[config.mk]
export PLATFORM = asap7
export DESIGN_NAME = enc_req_scheduler
export DESIGN_NICKNAME = d
export VERILOG_FILES = /design/src/rtl/enc_sched_pkg.sv /design/src/rtl/enc_rr_arbiter.sv /design/src/rtl/enc_req_scheduler.sv
export SDC_FILE = /design/constraint.sdc
export NUM_CORES = 1
export LEC_CHECK = 0
export ABC_AREA = 1
export BUFFER_PORTS_ARGS = -buffer_cell BUFx2_ASAP7_75t_R
export CORE_UTILIZATION = 37
export CORNER = TC
export DETAILED_ROUTE_END_ITERATION = 10
export GPL_ROUTABILITY_DRIVEN = 1
export MAX_ROUTING_LAYER = M5
export PLACE_DENSITY = 0.74
export SLEW_MARGIN = 20
export SYNTH_ARGS = -nofsm -noshare
export SYNTH_HDL_FRONTEND = slang
export SYNTH_SLANG_ARGS = --single-unit
[constraint.sdc]
# times in ps, capacitances in fF
create_clock -name clk -period 275 [get_ports clk]
set_clock_uncertainty 15 [all_clocks]
set_input_delay 13.75 -clock clk [delete_from_list [all_inputs] [get_ports clk]]
set_output_delay 13.75 -clock clk [all_outputs]
set_load 1 [all_outputs]
[src/rtl/enc_sched_pkg.sv]
// Shared constants and types for the ECC encoder request scheduler:
// width codes, FSM state encoding and the MSB-alignment helper.
package enc_sched_pkg;

    localparam logic [1:0] W_SMALL   = 2'b00;
    localparam logic [1:0] W_MEDIUM  = 2'b01;
    localparam logic [1:0] W_LARGE   = 2'b10;
    localparam logic [1:0] W_INVALID = 2'b11;

    localparam int SH_SMALL  = 28;
    localparam int SH_MEDIUM = 21;
    localparam int SH_LARGE  = 6;

    typedef enum logic [1:0] {
        S_IDLE  = 2'd0,
        S_ISSUE = 2'd1,
        S_WAIT  = 2'd2,
        S_RESP  = 2'd3
    } state_e;

    // Payload is right-justified; the encoder wants it MSB-aligned with zero low bits.
    function automatic logic [31:0] align_data(input logic [25:0] data, input logic [1:0] width);
        logic [31:0] r;
        r = '0;
        case (width)
            W_SMALL:  r = 32'(data[3:0]) << SH_SMALL;
            W_MEDIUM: r = 32'(data[10:0]) << SH_MEDIUM;
            W_LARGE:  r = 32'(data[25:0]) << SH_LARGE;
            default:  r = '0;
        endcase
        return r;
    endfunction

endpackage

[src/rtl/enc_rr_arbiter.sv]
// Two-way round-robin grant: on a tie the requester that did not win last time is granted.
module enc_rr_arbiter (
    input  logic valid0,
    input  logic valid1,
    input  logic last_grant,
    output logic gnt0,
    output logic gnt1
);

    assign gnt0 = valid0 && (!valid1 || last_grant);
    assign gnt1 = valid1 && (!valid0 || !last_grant);

endmodule

[src/rtl/enc_req_scheduler.sv]
// Shares one ECC encoder between a register-path and a DMA-path requester, one operation in flight.
// Optional per-requester completion counters cnt0/cnt1 are built when ENC_SCHED_STATS_EN is defined.
//
//  state   | meaning
//  S_IDLE  | ready offered to the granted requester, waiting for a request
//  S_ISSUE | first cycle of encoder inputs driven from latched request
//  S_WAIT  | encoder latency; codeword captured on the last cycle
//  S_RESP  | response held on the owner's channel until accepted
module enc_req_scheduler
    import enc_sched_pkg::*;
#(
    parameter int ENC_LATENCY = 1
`ifdef ENC_SCHED_STATS_EN
    ,
    parameter int CNT_WIDTH = 16
`endif
) (
    input  logic        clk,
    input  logic        rst,
    input  logic        req0_valid,
    output logic        req0_ready,
    input  logic [25:0] req0_data,
    input  logic [1:0]  req0_width,
    input  logic        req1_valid,
    output logic        req1_ready,
    input  logic [25:0] req1_data,
    input  logic [1:0]  req1_width,
    output logic        rsp0_valid,
    input  logic        rsp0_ready,
    output logic [31:0] rsp0_code,
    output logic        rsp0_err,
    output logic        rsp1_valid,
    input  logic        rsp1_ready,
    output logic [31:0] rsp1_code,
    output logic        rsp1_err,
    output logic [31:0] enc_data,
    output logic        enc_small,
    output logic        enc_medium,
    output logic        enc_large,
    input  logic [31:0] enc_out
`ifdef ENC_SCHED_STATS_EN
    ,
    output logic [CNT_WIDTH-1:0] cnt0,
    output logic [CNT_WIDTH-1:0] cnt1
`endif
);

    localparam int WCW = (ENC_LATENCY > 1) ? $clog2(ENC_LATENCY) : 1;

    state_e      state_q, state_d;
    logic [25:0] data_q;
    logic [1:0]  width_q;
    logic        owner_q;
    logic        last_grant_q;
    logic [31:0] code_q;
    logic        err_q;
    logic [WCW-1:0] wait_cnt_q;

    logic        gnt0, gnt1;
    logic        acc, acc_owner;
    logic [25:0] acc_data;
    logic [1:0]  acc_width;
    logic        wait_done, rsp_hs, enc_active;

    enc_rr_arbiter u_arb (
        .valid0     (req0_valid),
        .valid1     (req1_valid),
        .last_grant (last_grant_q),
        .gnt0       (gnt0),
        .gnt1       (gnt1)
    );

    // Ready is gated by reset so every output reads 0 while reset is held.
    assign req0_ready = rst && (state_q == S_IDLE) && gnt0;
    assign req1_ready = rst && (state_q == S_IDLE) && gnt1;

    assign acc       = (req0_valid && req0_ready) || (req1_valid && req1_ready);
    assign acc_owner = req1_ready;
    assign acc_data  = acc_owner ? req1_data  : req0_data;
    assign acc_width = acc_owner ? req1_width : req0_width;

    assign wait_done  = (state_q == S_WAIT) && (wait_cnt_q == '0);
    assign rsp_hs     = (state_q == S_RESP) && (owner_q ? rsp1_ready : rsp0_ready);
    assign enc_active = (state_q == S_ISSUE) || (state_q == S_WAIT);

    assign enc_data   = enc_active ? align_data(data_q, width_q) : '0;
    assign enc_small  = enc_active && (width_q == W_SMALL);
    assign enc_medium = enc_active && (width_q == W_MEDIUM);
    assign enc_large  = enc_active && (width_q == W_LARGE);

    assign rsp0_valid = (state_q == S_RESP) && !owner_q;
    assign rsp1_valid = (state_q == S_RESP) && owner_q;
    assign rsp0_code  = rsp0_valid ? code_q : '0;
    assign rsp1_code  = rsp1_valid ? code_q : '0;
    assign rsp0_err   = rsp0_valid && err_q;
    assign rsp1_err   = rsp1_valid && err_q;

    always_ff @(posedge clk or negedge rst) begin
        if (!rst) begin
            state_q <= S_IDLE;
        end else begin
            state_q <= state_d;
        end
    end

    always_comb begin
        state_d = state_q;
        case (state_q)
            S_IDLE: begin
                if (acc) begin
                    state_d = (acc_width == W_INVALID) ? S_RESP : S_ISSUE;
                end
            end
            S_ISSUE: state_d = S_WAIT;
            S_WAIT: begin
                if (wait_done) begin
                    state_d = S_RESP;
                end
            end
            S_RESP: begin
                if (rsp_hs) begin
                    state_d = S_IDLE;
                end
            end
            default: state_d = S_IDLE;
        endcase
    end

    always_ff @(posedge clk or negedge rst) begin
        if (!rst) begin
            data_q       <= '0;
            width_q      <= W_SMALL;
            owner_q      <= 1'b0;
            last_grant_q <= 1'b1;
            code_q       <= '0;
            err_q        <= 1'b0;
            wait_cnt_q   <= '0;
        end else begin
            if (acc) begin
                data_q       <= acc_data;
                width_q      <= acc_width;
                owner_q      <= acc_owner;
                last_grant_q <= acc_owner;
                code_q       <= '0;
                err_q        <= (acc_width == W_INVALID);
            end
            if (state_q == S_ISSUE) begin
                wait_cnt_q <= WCW'(ENC_LATENCY - 1);
            end else if ((state_q == S_WAIT) && (wait_cnt_q != '0)) begin
                wait_cnt_q <= wait_cnt_q - 1'b1;
            end
            if (wait_done) begin
                code_q <= enc_out;
            end
        end
    end

`ifdef ENC_SCHED_STATS_EN
    logic good_hs;
    assign good_hs = rsp_hs && !err_q;

    always_ff @(posedge clk or negedge rst) begin
        if (!rst) begin
            cnt0 <= '0;
            cnt1 <= '0;
        end else if (good_hs) begin
            if (!owner_q && (cnt0 != '1)) begin
                cnt0 <= cnt0 + CNT_WIDTH'(1);
            end
            if (owner_q && (cnt1 != '1)) begin
                cnt1 <= cnt1 + CNT_WIDTH'(1);
            end
        end
    end
`endif

endmodule
==> results of run 1 <==
==> critical path, cell delays in order, from the launching register on <==
cell and delay [ps]:
DFFASRHQNx1 68, BUFx6f 25, BUFx6f 17, NOR2x2 18
BUFx6f 29, BUFx16f 24, AND3x1 25, BUFx3 19
==> Yosys cell counts <==
master       count
AND2x2           4
AND2x4           1
AND3x1          77
AO21x1          30
AO22x1           2
AO22x2          56
AOI21x1          4
BUFx2           28
BUFx3            7
BUFx4f           3
BUFx6f           7
DFFASRHQNx1     66
INVx1           71
INVx3            1
NAND2x1          6
NAND3x1          1
NAND3x2          1
NOR2x1          29
NOR2x2           2
NOR3x1           1
OAI21x1         11
OAI22x1         11
OR2x2            1
OR3x1           19
TIEHIx1          1
TIELOx1          1
XOR2x2           1
==> routing by layer <==
metal / GRT usage [%] / up-vias / part of all wire (%)
M1: - / 2498 / -
M2: 24.0 / 3645 / 30
M3: 23.4 / 717 / 51
M4: 3.67 / 127 / 14
M5: 3.59 / 0 / 4.8
M6: - / 0 / 0
M7: - / - / 0
==> power groups by stage <==
stage	clock [W]	sequential, W	combinational (W)
final	0.000192	0.000551	0.00144
after global routing	0.000203	0.000558	0.00148
after CTS	0.000192	0.000546	0.00126
after detailed placement	0	0.000555	0.00101
after global placement	0	0.000553	0.000997
after floorplan	0	0.000541	0.000782
==> layout make-up <==
type,instances,share of cell area (%)
Clock buffer,9,0.849
Clock inverter,7,0.782
Inverter,72,3.09
Multi-Input combinational cell,259,27.0
Sequential cell,66,23.1
Tap cell,92,2.48
Tie cell,72,2.91
Timing Repair Buffer,500,39.8
==> logic make-up (layout without fill, tap and decap cells) <==
family / Yosys count / in the layout / share of synthesized area (%)
flops: 66 / 66 / 41.8
buf+inv: 117 / 588 / 12.0
other cells: 2 / 72 / 0.146
compound gates: 114 / 114 / 24.1
simple gates: 142 / 144 / 21.6
xor+xnor: 1 / 1 / 0.268
==> how the worst min path moves through the flow <==
stage / start / end / cells past startpoint
after floorplan: rst / last_grant_q / 0
after global placement: req0_data[14] / data_q[14] / 3
after detailed placement: req0_data[10] / data_q[10] / 3
after CTS: req1_data[17] / data_q[17] / 3
after global routing: enc_out[30] / code_q[30] / 5
final: req0_data[19] / data_q[19] / 5
==> registers in the layout, indices dropped and copies added, names as in the netlist <==
signal / count
code_q: 32
data_q: 26
err_q: 1
last_grant_q: 1
owner_q: 1
state_q: 2
wait_cnt_q: 1
width_q: 2
==> repair_timing <==
action / in CTS / in global routing
gates resized for setup: 136 / 46
hold buffers: 165 / 77
hold endpoints to repair: 94 / 54
setup buffers: 21 / 8
cloned: 6 / 7
setup endpoints to repair: 155 / 163
pin swaps: 19 / 7
==> metrics by stage <==
step / power [W] / utilization, %
6_report: 0.00218 / 68.9
5_1_grt: 0.00224 / 68.9
4_1_cts: 0.00200 / 63.1
3_5_place_dp: 0.00157 / 50.2
3_3_place_gp: 0.00155 / 50.2
2_1_floorplan: 0.00132 / -
==> results.tsv, run 1 <==
metric	value	unit
wl_m2	701	um
start_util	38.1	%
worstMarginPinSlew	205	ps
pwr-share-seq	25.3	%
ctsLongestPathBuffers	2	
p_sw_share	39.8	%
grt_usage	14.6	%
grt_pass1_vias	6147	
worst_hold_path_type	input pin to flop	
fmax	3.11	GHz
p_int	0.00131	W
wl	2330	um
multi_input_area	29.2	um2
ys_seq_area_share	41.8	%
overflow	0	
yosys.area.top_type	DFFASRHQNx1	
p_sw	0.000868	W
avgSynthCellArea	0.135	um2
gp_congestion	0.660	
core-area	157	um2
post-route-period-util	117	%
drc	0	
setup_viol	164	
via_per_inst	6.49	
hpwl	1250	um
synth_area_leaders	DFFASRHQNx1 42%, AO22x2 14%, AND3x1 11%	
final_nets	1074	
fin_cells	1077	
leakage	99.5	nW
die_w	14.7	um
dp_slack	-12.2	ps
hold_viol	0	
layout_commonest_cell	BUFx2	
nFillCells	612	
synth_top_area_share	41.8	%
max-vdd-ir-drop	5290	uV
die_h	14.7	um
clk_pin_slew	26	ps
diodes	0	
clkPwrFrac	8.8	%
path_max_fanout	7	
routed-wl-m3	1180	um
postSynthCellCount	442	
drive_above_1_share	61.7	%
rsz0062_at_grt	yes	
crit_type	flop to output pin	
antenna_left	0	
worstSetupEndpointType	output pin	
violations	setup timing	
syn_area	59.8	um2
slew_headroom	35.8	%
placedCellCount	780	
seq_area	25.0	um2
clk_latency	64	ps
rows	46	
crit_required	246	ps
outcome	finished with violations	
fin_area	108	um2
synth.ff_latch_count	66	
grt_pass1_wl	3090	um
vias	6987	
synth_cell_types	27	
grt_max_degree	67	
slew_violations	0	
ys_warn_count	1	
pwr-share-comb	65.9	%
setup.worst_path.start_class	flop	
hold_slack	3.14	ps
endpoint	rsp0_code[0]	
wl_per_cell	2.16	um
numCtsBuffers	9	
post_dp_cell_area	78.8	um2
p_per_area	20100	nW/um2
reg2reg_from	state_q[1]	
cts_tree	built	
r2r_slack	-20	ps
tns	-4076	ps
firstDrtPassIters	5	
fin_ws	-46.0	ps
mostFrequentLayoutCells	346 x BUFx2, 111 x BUFx3, 74 x AND3x1	
ios	199	
crit_start	state_q[1]	
drtIter0Drc	236	
htreeDepth	3	
area_growth	80.8	%
root_buffer	BUFx4	
rr_endpoint	data_q[5]	
r2r_cells	9	
cts_num_sinks	66	
route.m4.wl	328	um
min_period	321	ps
dieArea	217	um2
maxCapViolCount	0	
portBuffers	192	
worstPathArrival	292	ps
Power figures use the tool's default switching activity.
==> inputs of run 2 (changes only) <==
CORE_UTILIZATION = 40   (was 37)
PLACE_DENSITY = 0.78   (was 0.74)
==> results.tsv, run 2 (synthesis results as in run 1) <==
metric	value	unit	change
largest_register_ffs	32		unchanged
p_int	0.00123	W	was 0.00131 W
antenna_left	0		unchanged
clk_pin_slew	24	ps	was 26 ps
root_buffer	BUFx4		unchanged
post-route-period-util	115	%	was 117%
worstMarginPinSlew	205	ps	about the same
grt_usage	15.1	%	was 14.6%
drc	0		unchanged
worst_hold_path_type	input pin to flop		unchanged
fmax	3.16	GHz	was 3.11 GHz
clk_latency	62	ps	was 64 ps
p_total	0.00204	W	was 0.00218 W
numCtsBuffers	9		unchanged
worstPathArrival	288	ps	was 292 ps
fin_area	102	um2	was 108 um2
clkPwrFrac	10.5	%	was 8.8%
wl_per_cell	2.11	um	was 2.16 um
post_dp_cell_area	78.6	um2	was 78.8 um2
p_sw	0.000813	W	was 0.000868 W
cts_tree	built		unchanged
area_growth	70.9	%	was 80.8%
violations	setup timing		unchanged
slew_violations	0		unchanged
dieArea	202	um2	was 217 um2
routed-wl-m3	1110	um	was 1180 um
drive_above_1_share	60.1	%	was 61.7%
diodes	0		unchanged
start_util	41.4	%	was 38.1%
drtIter0Drc	197		was 236
fin_ws	-41.3	ps	was -46.0 ps
die_w	14.2	um	was 14.7 um
reg.largest.list	code_q: 32 flops, data_q: 26 flops		unchanged
firstDrtPassIters	4		was 5
portBuffers	192		unchanged
overflow	0		unchanged
pwr-share-seq	27.0	%	was 25.3%
vias	6745		was 6987
hpwl	1230	um	was 1250 um
layout_commonest_cell	BUFx2		unchanged
mostFrequentLayoutCells	399 x BUFx2, 75 x AND3x1, 67 x INVx1		was 346 x BUFx2, 111 x BUFx3, 74 x AND3x1
crit_type	flop to output pin		unchanged
grt_pass1_wl	2950	um	was 3090 um
core-area	144	um2	was 157 um2
leakage	87.7	nW	was 99.5 nW
rows	44		was 46
setup_viol	128		was 164
pwr-share-comb	62.5	%	was 65.9%
hold_viol	0		unchanged
gp_congestion	0.623		was 0.660
postLayoutCoreUtil	70.8	%	was 68.9%
rsz0062_at_grt	yes		unchanged
wl_m2	667	um	was 701 um
ctsLongestPathBuffers	2		unchanged
top_register	code_q		unchanged
path_max_fanout	27		was 7
die_h	14.2	um	was 14.7 um
final_nets	1043		was 1074
slew_headroom	35.8	%	about the same
outcome	finished with violations		unchanged
grt_pass1_vias	5908		was 6147
p_sw_share	39.9	%	was 39.8%
cts_num_sinks	66		unchanged
wl	2200	um	was 2330 um
via_per_inst	6.47		was 6.49
ios	199		unchanged
p_per_area	20000	nW/um2	was 20100 nW/um2
maxCapViolCount	0		unchanged
worstSetupEndpointType	output pin		unchanged
setup.worst_path.start_class	flop		unchanged
crit_required	246	ps	about the same
route.m4.wl	316	um	was 328 um
grt_max_degree	67		unchanged
max-vdd-ir-drop	8000	uV	was 5290 uV
htreeDepth	3		unchanged
min_period	316	ps	was 321 ps
[run 2: changes by cell type in the layout (fill, tap and decap cells not counted), sizes merged]
cell,previous run,this run
CKINVDC,1,0
BUF,509,482
INV,78,75
[run 2: timing repair]
item | in CTS | in global routing
resized for setup | 47 | 38
hold endpoints to repair | 67 | 50
gates cloned | 3 | 6
endpoints found under the setup margin | 126 | 163
pin swaps | 63 | 27
hold buffers | 163 | 57
setup buffers | 14 | 9
[run 2: final cells by class]
cell class / count / area [um2]
Sequential cell: 66 / 25.0
Clock buffer: 13 / 1.57
Fill cell: 577 / 42.1
Timing Repair Buffer: 469 / 37.6
Clock inverter: 3 / 0.233
Tie cell: 72 / 3.15
Multi-Input combinational cell: 259 / 28.7
Inverter: 72 / 3.35
Tap cell: 88 / 2.57
[run 2: stage by stage]
step / hold slack [ps] / setup TNS [ps] / setup slack (ps) / instances
after detailed placement: 23.6 / -356 / -19.6 / 776
after CTS: -19.6 / -3331 / -38.7 / 972
after global placement: 23.5 / -198 / -13.6 / 776
after floorplan: -27.9 / 0 / 12.9 / 512
after global routing: -0.152 / -4694 / -50.6 / 1042
final: 1.61 / -3534 / -41.3 / 1042
[run 2: worst paths after layout]
path	slack (ps)	cells past startpoint	end	startpoint
max	-41	6	rsp0_code[27]	state_q[0]
min	2	4	data_q[17]	req1_data[17]
max reg2reg	-15	7	code_q[31]	state_q[1]
min reg2reg	46	1	data_q[24]	data_q[24]
max in group asynchronous	138	3	last_grant_q	rst
min in group asynchronous	10	3	data_q[18]	rst
[run 2: power by group through the flow]
| stage | Sequential [W] | Combinational [W] | Clock [W] |
|---|---|---|---|
| CTS | 0.000546 | 0.00114 | 0.000213 |
| floorplan | 0.000541 | 0.000782 | 0 |
| detailed placement | 0.000554 | 0.00101 | 0 |
| finish | 0.000551 | 0.00128 | 0.000213 |
| global placement | 0.000552 | 0.000990 | 0 |
| global route | 0.000557 | 0.00132 | 0.000223 |
[run 2: routing by layer]
layer	global-route usage, %	part of all wire (%)
M7	-	0
M6	-	0
M5	4.04	4.9
M4	3.65	14
M3	23.7	50
M2	25.1	30
[run 2: critical path, cell delays in order (launching register included)]
cell and delay (ps):
DFFASRHQNx1 63, BUFx6f 26, BUFx3 23, NOR2x2 23, BUFx24 34, AND3x1 28
BUFx2 21
==> inputs of run 3 (changes only) <==
CAP_MARGIN = 5   (was not set)
PLACE_DENSITY = 0.8   (was 0.78)
==> results.tsv, run 3 (synthesis results as in run 1) <==
metric	value	unit	change
outcome	finished with violations		unchanged
violations	setup timing		unchanged
fmax	3.10	GHz	was 3.16 GHz
grt_usage	15.8	%	was 15.1%
rsz0062_at_grt	yes		unchanged
via_per_inst	6.64		was 6.47
worst_hold_path_type	input pin to flop		unchanged
routed-wl-m3	1200	um	was 1110 um
p_total	0.00225	W	was 0.00204 W
drtIter0Drc	211		was 197
grt_pass1_vias	6184		was 5908
diodes	0		unchanged
path_max_fanout	8		was 27
final_nets	1054		was 1043
r2r_cells	9		was 7
worst-path-buf-inv	5		was 4
cts_tree	built		unchanged
clk_pin_slew	26	ps	was 24 ps
worstMarginPinSlew	212	ps	was 205 ps
post-route-period-util	117	%	was 115%
mostFrequentLayoutCells	321 x BUFx2, 109 x BUFx3, 75 x AND3x1		was 399 x BUFx2, 75 x AND3x1, 67 x INVx1
nFillCells	488		was 577
gp_congestion	0.610		was 0.623
slew_violations	0		unchanged
leakage	100	nW	was 87.7 nW
setup_viol	164		was 128
drive_above_1_share	60.5	%	was 60.1%
clk_latency	63	ps	was 62 ps
max-vdd-ir-drop	6480	uV	was 8000 uV
ios	199		unchanged
fin_ws	-47.6	ps	was -41.3 ps
vias	6997		was 6745
reg.largest.list	code_q: 32 flops, data_q: 26 flops		unchanged
worstSetupEndpointType	output pin		unchanged
hold_viol	0		unchanged
start_util	41.4	%	unchanged
min_period	323	ps	was 316 ps
root_buffer	BUFx4		unchanged
worstPathArrival	294	ps	was 288 ps
antenna_left	0		unchanged
die_h	14.2	um	unchanged
postLayoutCoreUtil	74.3	%	was 70.8%
path_delay_family	buffers and inverters		unchanged
crit_required	246	ps	about the same
firstDrtPassIters	4		unchanged
crit_chain	BUFx6f > BUFx6f > NOR2x2 > BUFx6f > BUFx10 > AND3x1 > BUFx3		was BUFx6f > BUFx3 > NOR2x2 > BUFx24 > AND3x1 > BUFx2
max_stage_delay	73	ps	was 63 ps
numCtsBuffers	9		unchanged
crit_type	flop to output pin		unchanged
hold_depth	6		was 4
die_w	14.2	um	unchanged
slew_headroom	33.7	%	was 35.8%
hpwl	1240	um	was 1230 um
maxCapViolCount	0		unchanged
top_register	code_q		unchanged
layout_commonest_cell	BUFx2		unchanged
ctsLongestPathBuffers	2		unchanged
wl_m2	706	um	was 667 um
critPathMostFrequentCell	BUFx6f		
p_per_area	21000	nW/um2	was 20000 nW/um2
fin_cells	1053		was 1042
overflow	0		unchanged
wl_per_cell	2.28	um	was 2.11 um
drc	0		unchanged
rows	44		unchanged
path_depth	7		was 6
dieArea	202	um2	unchanged
setup.worst_path.start_class	flop		unchanged
htreeDepth	3		unchanged
portBuffers	192		unchanged
hold_slack	2.57	ps	was 1.61 ps
grt_max_degree	67		unchanged
core-area	144	um2	unchanged
cts_num_sinks	66		unchanged
placedCellCount	771		was 776
area_growth	79.2	%	was 70.9%
crit_slowest_cell	DFFASRHQNx1		unchanged
grt_pass1_wl	3110	um	was 2950 um
largest_register_ffs	32		unchanged
wl	2400	um	was 2200 um
route.m4.wl	348	um	was 316 um
## run 3: cell types whose count changed in the layout (fill, tap and decap cells not counted), sizes merged
cell  previous run  this run
BUF            482       492
NOR2            31        33
INV             75        74
## run 3: cell type report
type,instances,area [um2],share of cell area (%)
clock buffers,14,1.82,1.70
tie cells,72,3.15,2.94
clock inverters,2,0.190,0.177
multi-input cells,261,29.2,27.2
flip-flops and latches,66,25.0,23.3
inverters,72,3.35,3.13
well taps,88,2.57,2.39
repair buffers,478,41.9,39.1
## run 3: metal layers
layer	track usage (%)	vias to the layer above	share of wire, %
M1	-	2460	-
M5	3.83	0	5.9
M6	-	0	0
M4	4.11	138	15
M3	25.2	838	50
M2	26.1	3561	29
M7	-	-	0
## run 3: metrics by stage
stage	TNS, ps	setup WS [ps]	instance area, um2
3_3_place_gp	-430	-10.4	78.3
3_5_place_dp	-781	-15.4	78.3
2_1_floorplan	0	12.9	62.9
4_1_cts	-3327	-39.0	100
5_1_grt	-6223	-52.9	107
6_report	-5443	-47.6	107
## run 3: report_power, final
part	internal [W]	total (W)	switching, W
clock network	0.000126	0.000232	0.000106
logic	0.000779	0.00146	0.000683
registers	0.000476	0.000552	0.0000763
## run 3: path summary, 6_finish.rpt
path | start | endpoint | slack (ps)
max in group asynchronous | rst | last_grant_q | 141
hold / removal | req1_data[23] | data_q[23] | 3
min in group asynchronous | rst | data_q[3] | 9
setup / recovery | state_q[1] | rsp0_code[31] | -48
setup reg to reg | state_q[1] | code_q[8] | -37
hold reg to reg | data_q[14] | data_q[14] | 47
## run 3: timing repair
action,in CTS,in global routing
cloned,12,7
endpoints found under the setup margin,156,162
hold endpoints to repair,62,48
pin swaps,14,23
hold buffers,166,53
setup buffers,20,9
gates resized for setup,131,47
## run 3: tightest hold or removal path, stage by stage
cell     delay (ps)
BUFx2            15
BUFx2            17
BUFx2            17
INVx1             7
AO21x1           18
OAI22x1           8
